$ cat src/rtl/shift_sequencer_if.sv
// shift_sequencer_if: command handshake and status bundle for shift_sequencer.
//   cmd_valid/cmd_ready : command handshake (accept = both high at a falling clk edge)
//   cmd_op              : 00 LOAD, 01 SHL, 10 SHR, 11 ROL
//   cmd_data            : parallel value for LOAD
//   cmd_count           : step count for SHL/SHR/ROL
//   ser_in              : serial fill bit, sampled at every step edge
//   q                   : shift register contents
//   busy / done         : status (RUN state / one-cycle completion pulse)
// master modport is the requester; slave modport is the sequencer.
interface shift_sequencer_if #(
    parameter int unsigned WIDTH = 8,
    parameter int unsigned CNT_W = 4
);
    logic             cmd_valid;
    logic             cmd_ready;
    logic [1:0]       cmd_op;
    logic [WIDTH-1:0] cmd_data;
    logic [CNT_W-1:0] cmd_count;
    logic             ser_in;
    logic [WIDTH-1:0] q;
    logic             busy;
    logic             done;

    modport master (
        output cmd_valid, cmd_op, cmd_data, cmd_count, ser_in,
        input  cmd_ready, q, busy, done
    );

    modport slave (
        input  cmd_valid, cmd_op, cmd_data, cmd_count, ser_in,
        output cmd_ready, q, busy, done
    );
endinterface

$ cat src/rtl/shift_sequencer.sv
// shift_sequencer: command-driven controller for a WIDTH-bit shift register.
// Accepts LOAD / SHL / SHR / ROL commands one at a time and pulses done for
// one cycle on completion. All state changes on the falling edge of clk.
// Ports:
//   clk   : clock (falling-edge active)
//   reset : asynchronous active-high reset
//   bus   : shift_sequencer_if slave modport (handshake, operands, q, status)
module shift_sequencer #(
    parameter int unsigned WIDTH = 8,
    parameter int unsigned CNT_W = 4
) (
    input logic               clk,
    input logic               reset,
    shift_sequencer_if.slave  bus
);
    localparam logic [1:0] OpLoad = 2'b00;
    localparam logic [1:0] OpShl  = 2'b01;
    localparam logic [1:0] OpShr  = 2'b10;
    localparam logic [1:0] OpRol  = 2'b11;

    // One-hot so that each status output is a single flop (glitch-free).
    typedef enum logic [2:0] {
        StIdle = 3'b001,
        StRun  = 3'b010,
        StDone = 3'b100
    } state_e;

    state_e           r_state;
    logic [WIDTH-1:0] r_q;
    logic [CNT_W-1:0] r_cnt;
    logic [1:0]       r_op;

    state_e           w_state_next;
    logic [WIDTH-1:0] w_q_next;
    logic [CNT_W-1:0] w_cnt_next;
    logic [1:0]       w_op_next;
    logic [WIDTH-1:0] w_step;

    // Single step of the latched operation; ser_in is taken live.
    always_comb begin
        w_step = r_q;
        case (r_op)
            OpShl:   w_step = {r_q[WIDTH-2:0], bus.ser_in};
            OpShr:   w_step = {bus.ser_in, r_q[WIDTH-1:1]};
            OpRol:   w_step = {r_q[WIDTH-2:0], r_q[WIDTH-1]};
            default: w_step = r_q;
        endcase
    end

    always_comb begin
        w_state_next = r_state;
        w_q_next     = r_q;
        w_cnt_next   = r_cnt;
        w_op_next    = r_op;
        unique case (r_state)
            StIdle: begin
                if (bus.cmd_valid) begin
                    if (bus.cmd_op == OpLoad) begin
                        w_q_next     = bus.cmd_data;
                        w_state_next = StDone;
                    end else begin
                        w_op_next  = bus.cmd_op;
                        w_cnt_next = bus.cmd_count;
                        w_state_next = (bus.cmd_count == '0) ? StDone : StRun;
                    end
                end
            end
            StRun: begin
                w_q_next   = w_step;
                w_cnt_next = r_cnt - CNT_W'(1);
                // The edge applying the last step also leaves RUN.
                if (r_cnt == CNT_W'(1)) begin
                    w_state_next = StDone;
                end
            end
            StDone: begin
                w_state_next = StIdle;
            end
            default: begin
                w_state_next = StIdle;
            end
        endcase
    end

    always_ff @(negedge clk or posedge reset) begin
        if (reset) begin
            r_state <= StIdle;
            r_q     <= '0;
            r_cnt   <= '0;
            r_op    <= OpLoad;
        end else begin
            r_state <= w_state_next;
            r_q     <= w_q_next;
            r_cnt   <= w_cnt_next;
            r_op    <= w_op_next;
        end
    end

    assign bus.cmd_ready = r_state[0];
    assign bus.busy      = r_state[1];
    assign bus.done      = r_state[2];
    assign bus.q         = r_q;

endmodule

$ cat src/flat_wrapper.sv
// flat-port wrapper written by rule: the top's interface ports become plain ports
module shift_sequencer_flat 
#(
    parameter int unsigned WIDTH = 8,
    parameter int unsigned CNT_W = 4
)
  (clk, reset, bus_cmd_valid, bus_cmd_op, bus_cmd_data, bus_cmd_count, bus_ser_in, bus_cmd_ready, bus_q, bus_busy, bus_done);
  shift_sequencer_if #(.WIDTH(WIDTH), .CNT_W(CNT_W)) bus_i ();
  input logic clk;
  input logic reset;
  input wire logic [$bits(bus_i.cmd_valid)-1:0] bus_cmd_valid;
  input wire logic [$bits(bus_i.cmd_op)-1:0] bus_cmd_op;
  input wire logic [$bits(bus_i.cmd_data)-1:0] bus_cmd_data;
  input wire logic [$bits(bus_i.cmd_count)-1:0] bus_cmd_count;
  input wire logic [$bits(bus_i.ser_in)-1:0] bus_ser_in;
  output wire logic [$bits(bus_i.cmd_ready)-1:0] bus_cmd_ready;
  output wire logic [$bits(bus_i.q)-1:0] bus_q;
  output wire logic [$bits(bus_i.busy)-1:0] bus_busy;
  output wire logic [$bits(bus_i.done)-1:0] bus_done;
  assign bus_i.cmd_valid = bus_cmd_valid;
  assign bus_i.cmd_op = bus_cmd_op;
  assign bus_i.cmd_data = bus_cmd_data;
  assign bus_i.cmd_count = bus_cmd_count;
  assign bus_i.ser_in = bus_ser_in;
  assign bus_cmd_ready = bus_i.cmd_ready;
  assign bus_q = bus_i.q;
  assign bus_busy = bus_i.busy;
  assign bus_done = bus_i.done;
  shift_sequencer #(.WIDTH(WIDTH), .CNT_W(CNT_W)) u_core (.clk(clk), .reset(reset), .bus(bus_i));
endmodule
$ cat config.mk
export PLATFORM = asap7
export DESIGN_NAME = shift_sequencer_flat
export DESIGN_NICKNAME = d
export VERILOG_FILES = /design/src/rtl/shift_sequencer_if.sv /design/src/rtl/shift_sequencer.sv /design/src/flat_wrapper.sv
export SDC_FILE = /design/constraint.sdc
export NUM_CORES = 1
export LEC_CHECK = 0
export BUFFER_PORTS_ARGS = -buffer_cell BUFx2_ASAP7_75t_R
export CORE_AREA = 3 3 9.2 9.4
export CORNER = TC
export DETAILED_ROUTE_END_ITERATION = 8
export DIE_AREA = 0 0 12.2 12.4
export PLACE_DENSITY = 0.75
export SYNTH_ARGS = -nofsm -noshare
export SYNTH_HDL_FRONTEND = slang
export SYNTH_SLANG_ARGS = --single-unit
$ cat constraint.sdc
# times in ps, capacitances in fF
create_clock -name clk -period 220 [get_ports clk]
set_input_delay 0 -clock clk [delete_from_list [all_inputs] [get_ports clk]]
set_output_delay 0 -clock clk [all_outputs]
set_load 0.5 [all_outputs]
After elaboration in Yosys (flattened, before gate mapping)

Cells that the tools add are included.
Widths: inputs -> output; s select.

Bits in registers: 17
Output and inout bits: 11
Word-level logic and storage cells: 36

$add $sub $neg: 1
Equality and inequality tests: 11
Multiplexer cells: 12
Bitwise logic cells: 1
Reduce and logical (&&, ||, !) cells: 7

Operator list:

| operator            | number |
|---|---|
| $pmux 8 s3          | 1 |
| $mux 8              | 2 |
| $pmux 8 s2          | 1 |
| $mux 3              | 4 |
| $mux 4              | 2 |
| $pmux 4 s2          | 1 |
| $pmux 3 s2          | 1 |
| $reduce_and 3->1    | 2 |
| $eq 2x2->1 const B  | 2 |
| $eq 4x1->1 const B  | 1 |
| $logic_not 4->1     | 1 |
| $ne 2x1->1 const B  | 2 |
| $ne 2x2->1 const B  | 2 |
| $ne 4x4->1 const B  | 1 |
| $reduce_and 4->1    | 1 |
| $sub 4x1->4 const B | 1 |
| $eq 3x1->1 const B  | 1 |
| $eq 3x2->1 const B  | 1 |
| $eq 2x1->1 const B  | 1 |
| $logic_not 2->1     | 1 |
| $reduce_and 2->1    | 1 |
| $reduce_bool 2->1   | 1 |
| $not 1->1           | 1 |

Depth between registers and ports, before layout

Gate-level depths: netlist of the first run.

Word-level depth: 5
Mapped depth: 6
Depth with buffers taken out: 4

==> results of run 1 <==
==> per-stage QoR <==
| stage | setup slack, ps | power [mW] |
|---|---|---|
| floorplan | -28.11 | 0.5185 |
| CTS | -54.53 | 0.7997 |
| detailed placement | -72.61 | 0.6422 |
| global placement | -68.80 | 0.6360 |
| global route | -61.99 | 0.8763 |
| finish | -56.17 | 0.8450 |
==> report_power, final <==
group / internal, mW / switching [mW] / total [mW]
clock network: 0.0281 / 0.0575 / 0.0857
logic: 0.335 / 0.232 / 0.568
registers: 0.159 / 0.0324 / 0.191
total: 0.523 / 0.322 / 0.845
==> per-layer routing <==
layer  wire length, um  GRT usage (%)  vias to the layer above
M4                  67          2.118                       27
M1                   -              -                      689
M7                   0              0                        -
M3                 276          8.892                      141
M5                  33          2.000                        0
M6                   0              0                        0
M2                 175          7.643                      914
==> final timing paths <==
path	cells after the start	to
hold reg to reg	2	u_core.bus.q[7]
hold / removal	3	u_core.bus.q[6]
setup / recovery	2	bus_busy
min in group clk	2	u_core.bus.q[7]
max in group asynchronous	3	u_core.r_state[0]
setup reg to reg	6	u_core.r_cnt[2]
==> timing repair <==
action	CTS	global route
hold buffers	0	0
pin swaps	16	4
setup endpoints to repair	27	28
cloned	2	0
resized for setup	24	1
setup buffers	16	11
==> cells in the mapped netlist, drive strengths merged <==
cell type / number / area [um2]
AND3: 9 / 0.9040
OA31: 7 / 1.531
OA21: 4 / 0.4082
OAI21: 2 / 0.2333
OR3: 17 / 1.487
BUF: 7 / 0.8019
TIEHI: 1 / 0.04374
NAND2: 5 / 0.4374
DFFASRHQN: 17 / 6.444
AOI21: 2 / 0.2333
AND5: 1 / 0.1166
AO32: 1 / 0.1166
INV: 21 / 1.006
OR2: 1 / 0.08748
OR4: 4 / 0.4082
AO221: 1 / 0.1458
AND4: 6 / 0.6269
AND2: 8 / 0.7582
NOR2: 5 / 0.4957
AO31: 1 / 0.2333
OA211: 3 / 0.3499
AO21: 12 / 1.064
OA222: 1 / 0.1750
==> sequential cells by signal (all words and copies together) (netlist names) <==
name / count
u_core.bus.q: 8
u_core.r_cnt: 4
u_core.r_op: 2
u_core.r_state: 3
==> logic make-up after synthesis <==
logic type             Yosys count  share of synthesized area [%]
AOI/OAI and AO/OA               34                          24.80
buffers and inverters           28                          9.984
and+or+nand+nor                 56                          29.39
other                            1                         0.2415
DFF                             17                          35.59
==> worst register-to-register path, delay by kind of cell, from the launching register on <==
kind	cells	stage delay, ps
simple gates	2	63
flops	1	73
buf+inv	2	46
compound gates	2	49
==> layout make-up <==
class                      instances  area [um2]  share of cell area (%)
timing repair buffer              80       7.334                   26.23
multi-input combinational         92       10.16                   36.34
clock buffer                       3      0.2187                  0.7821
inverter                          20      0.9914                   3.545
sequential                        17       6.444                   23.04
clock inverter                    18      0.7873                   2.815
tie                               17      0.7436                   2.659
tap                               44       1.283                   4.588
==> layout by cell type (no fill, tap or decap), drive strengths merged, types with 3 or more instances in the layout <==
cell type | netlist | final
AND2 | 8 | 8
AND3 | 9 | 10
AND4 | 6 | 7
AO21 | 12 | 12
BUF | 7 | 83
DFFASRHQN | 17 | 17
INV | 21 | 38
NAND2 | 5 | 5
NOR2 | 5 | 5
OA21 | 4 | 4
OA211 | 3 | 3
OA31 | 7 | 7
OR3 | 17 | 17
OR4 | 4 | 4
TIEHI | 1 | 17
==> results.ini, run 1 <==
[grt]
grt_pass1_vias = 1759
grt_usage_pct = 4.238
overflow = 0
grt_max_degree = 18
grt_pass1_wl_um = 823

[place]
placed_cells = 243
place_congestion = 0.5022
placed_area_um2 = 23.93
port_buffers = 28
dpl.hpwl_um = 372.5

[detailed_routing]
drt_pass1_iterations = 3
viasPerCell = 6.086
wire_per_inst_um = 1.897
drt-initial-drc-count = 25
drc = 0
vias = 1771
wl_um = 552
ant_nets = 0

[setup_path]
cp_slowest_stage_delay_ps = 75
crit_buf_inv = 2
crit_type = register to output port
cp.arrival_ps = 276
crit_chain = INVx5 > BUFx6f
critPathLaunch = u_core.r_state[1]
r2r_setup_slack_ps = -32
rr_startpoint = u_core.r_state[1]
end_kind = output port
slowest_stage = DFFASRHQNx1
worst_setup_path_start_kind = register
crit_family = flip-flops
path_max_fanout = 2
cp.required_ps = 220

[sta]
worst_pin_slew_ps = 51.02
finalHoldViolCount = 0
relSlewSlack_pct = 84.06
slew_viol_final = 0
setup_ws_ps = -56.17
whs_ps = 66.70
fin_skew_ps = 6.233
finalSetupTns_ps = -843.1
grt_setup_unrepaired = yes
setup_violations = 27

[cells_and_area]
fin_util_pct = 76.48
diodes = 0
instances_no_fill = 291
fin_area_um2 = 27.96
drive_gt1_share_pct = 49.39
nets = 266
fill_cells = 174
syn_to_final_growth_pct = 54.43

[synth]
synth_cell_type_count = 33
syn_inst = 136
synth.avg_cell_area_um2 = 0.1331
yosysWarnings = 1
synth_seq_area_share_pct = 35.59
synth_seq_cells = 17
synth_area_um2 = 18.11

[die]
row_count = 22
die_x_um = 12.20
start_util_pct = 49.52
io_pins = 29
fp.dieH_um = 12.40
fp.dieArea_um2 = 151.3
core-area_um2 = 36.57

[clocking]
clock_latency_ps = 62
cts_buffers = 3
path_clk_slew_ps = 16
cts_root_buffer = BUFx2
htreeDepth = 1
cts.path.max_buffers = 2
cts_sinks = 17
cts_tree = done

[status]
failed_checks = negative setup slack
status = complete, but fails checks

[power_and_ir_drop]
p_leak_nw = 22.65
vdd_drop_max_uv = 8866
p_per_area_nw_per_um2 = 30220

[flow_run]
drv_cap = 0

[hold_path]
hold_path.class = input port to asynchronous set/reset pin

(Power assumes the default switching activity.)
==> inputs of run 2 (changes only) <==
--- a/config.mk
+++ b/config.mk
@@ -8,6 +8,7 @@
 export BUFFER_PORTS_ARGS = -buffer_cell BUFx2_ASAP7_75t_R
 export CORE_AREA = 3 3 9.2 9.4
 export CORNER = TC
+export CTS_BUF_LIST = BUFx16f_ASAP7_75t_R
 export DETAILED_ROUTE_END_ITERATION = 8
 export DIE_AREA = 0 0 12.2 12.4
 export PLACE_DENSITY = 0.75
==> run 2 against run 1 <==
Net effect:
- the flow still finishes with violations (negative setup slack)
- critical endpoint unchanged
- first-iteration DRC count rose by 28%
- combinational power fell by 1%
- sequential cell count did not move
- wire length rose by 5.3%
- final area rose by 3.0%
- setup slack improved by 14 ps
- clock-buffer cell count did not move
- cell count did not move
- hold slack improved by 4.4 ps
- via count rose by 3.4%
- clock power rose by 100%
- core utilization rose by 2.3 points
==> results.ini, run 2 (same netlist as run 1, synthesis figures left out) <==
[clocking]
clock_latency_ps = 48  ; -13 ps
cts_hold_buf = 0  ; unchanged
cts_buffers = 3  ; unchanged
cts_sinks = 17  ; unchanged
cts_root_buffer = BUFx16f
path_clk_slew_ps = 10  ; -5 ps
htreeDepth = 1  ; unchanged
cts_tree = done
cts.path.max_buffers = 2  ; unchanged

[die]
row_count = 22  ; unchanged
core-area_um2 = 36.57  ; unchanged
io_pins = 29  ; unchanged
die_x_um = 12.20  ; unchanged
start_util_pct = 49.52  ; unchanged
fp.dieArea_um2 = 151.3  ; unchanged
fp.dieH_um = 12.40  ; unchanged

[sta]
finalHoldViolCount = 0  ; unchanged
slew_viol_final = 0  ; unchanged
setup_violations = 27  ; unchanged
relSlewSlack_pct = 84.25  ; +0.20 points
worst_pin_slew_ps = 50.39  ; -0.6249 ps
grt_setup_unrepaired = yes
fin_skew_ps = 3.342  ; -2.891 ps
setup_ws_ps = -42.23  ; +13.94 ps

[detailed_routing]
drt-initial-drc-count = 32  ; +28%
wire_per_inst_um = 1.997  ; +5.3%
viasPerCell = 6.292  ; +3.4%
wl_m4_um = 72  ; +7.5%
drt_pass1_iterations = 3  ; unchanged
wl_m2_um = 177  ; +1.1%
highest_layer = M5
ant_nets = 0  ; unchanged
vias = 1831  ; +3.4%
dr_wl_m3_um = 293  ; +6.2%
wl_um = 581  ; +5.3%
drc = 0  ; unchanged

[status]
status = complete, but fails checks
failed_checks = negative setup slack

[cells_and_area]
largest_reg_flops = 8  ; unchanged
most-common-layout-cells = BUFx3, INVx1, DFFASRHQNx1, TIEHIx1, OR3x1
drive_gt1_share_pct = 49.80  ; +0.40 points
fin_util_pct = 78.75  ; +2.3 points
syn_to_final_growth_pct = 59.02
fill_cells = 161  ; -7.5%
seq_area_um2 = 6.444  ; unchanged
layout_commonest_cell = BUFx3
multi_input_area_um2 = 10.22  ; +0.57%
diodes = 0  ; unchanged
nets = 266  ; unchanged
fin_area_um2 = 28.80  ; +3.0%

[setup_path]
ff2ff_path_depth = 6  ; unchanged
r2r_end = u_core.r_cnt[2]
cp_slowest_stage_delay_ps = 73  ; -2 ps
crit_family = flip-flops
r2r_setup_slack_ps = -30  ; +2 ps
crit_buf_inv = 2  ; unchanged
crit_chain = INVx5 > BUFx6f
worst_setup_path_start_kind = register
rr_startpoint = u_core.r_state[1]
path_max_fanout = 2  ; unchanged
cp.required_ps = 220  ; about the same
crit_type = register to output port
cp.arrival_ps = 262  ; -14 ps
slowest_stage = DFFASRHQNx1
end_kind = output port

[place]
placed_area_um2 = 23.93  ; unchanged
port_buffers = 28  ; unchanged
place_congestion = 0.5022  ; unchanged
dpl_worst_slack_ps = -72.61  ; unchanged
dpl.hpwl_um = 372.5  ; unchanged

[grt]
grt_max_degree = 18  ; unchanged
grt_usage_pct = 4.488  ; +0.25 points
grt_pass1_vias = 1808  ; +2.8%
grt_pass1_wl_um = 873  ; +6.1%
overflow = 0  ; unchanged

[hold_path]
hold_path.class = register to register
hold_depth = 2
min_to = u_core.bus.q[7]
min_from = u_core.bus.q[7]

[power_and_ir_drop]
power.total_mw = 0.9289  ; +9.9%
p_per_area_nw_per_um2 = 32260  ; +6.7%
p_leak_nw = 24.10  ; +6.4%
vdd_drop_max_uv = 9951  ; +12%

[flow_run]
drv_cap = 0  ; unchanged

==> run 2: cell types whose count changed in the layout (fill, tap and decap cells not counted) <==
cell / delta
NAND2x2: +1
BUFx16f: +3
BUFx2: -5
NAND2x1: -1
BUFx3: +2
==> run 2: worst max path at each step <==
stage	cells past startpoint	from	endpoint
floorplan	5	bus_cmd_valid	u_core.bus.q[0]
CTS	2	u_core.r_state[1]	bus_busy
detailed placement	5	bus_cmd_valid	u_core.bus.q[7]
global route	2	u_core.r_state[1]	bus_busy
finish	2	u_core.r_state[1]	bus_busy
global placement	5	bus_cmd_valid	u_core.bus.q[7]
==> run 2: tightest hold or removal path, delay by kind of cell (launching register included) <==
family             cells  cell delay, ps
AOI/OAI and AO/OA      1               8
DFF                    1              55
and+or+nand+nor        1              20
==> run 2: report_power, final <==
| group | leakage (nW) | internal, mW | switching (mW) |
|---|---|---|---|
| logic | 19.0 | 0.328 | 0.234 |
| clock network | 2.00 | 0.109 | 0.0660 |
| registers | 3.06 | 0.160 | 0.0316 |
==> run 2: per-layer routing <==
layer,up-vias,global-route usage [%]
M7,-,0
M6,0,0
M5,0,2.216
M4,31,2.249
M3,154,9.276
M2,957,8.163
M1,689,-
==> run 2: cell type report <==
class | instances | area share, %
clock buffer | 3 | 3.342
inverter | 20 | 3.443
sequential | 17 | 22.38
tie | 17 | 2.582
timing repair buffer | 80 | 25.57
tap | 44 | 4.456
multi-input combinational | 92 | 35.49
clock inverter | 18 | 2.734
==> run 2: timing repair <==
action / 4_1_cts / 5_1_grt
endpoints found under the setup margin: 27 / 28
setup buffers: 19 / 8
cloned: 2 / 0
pin swaps: 19 / 5
resized for setup: 27 / 2
==> run 2: through the flow <==
step	hold slack, ps	setup TNS [ps]	cells
final	71.15	-673.9	291
after global routing	74.24	-780.2	291
after CTS	69.15	-575.5	284
after detailed placement	69.00	-976.4	243
after global placement	68.03	-941.9	243
after floorplan	65.86	-257.0	152
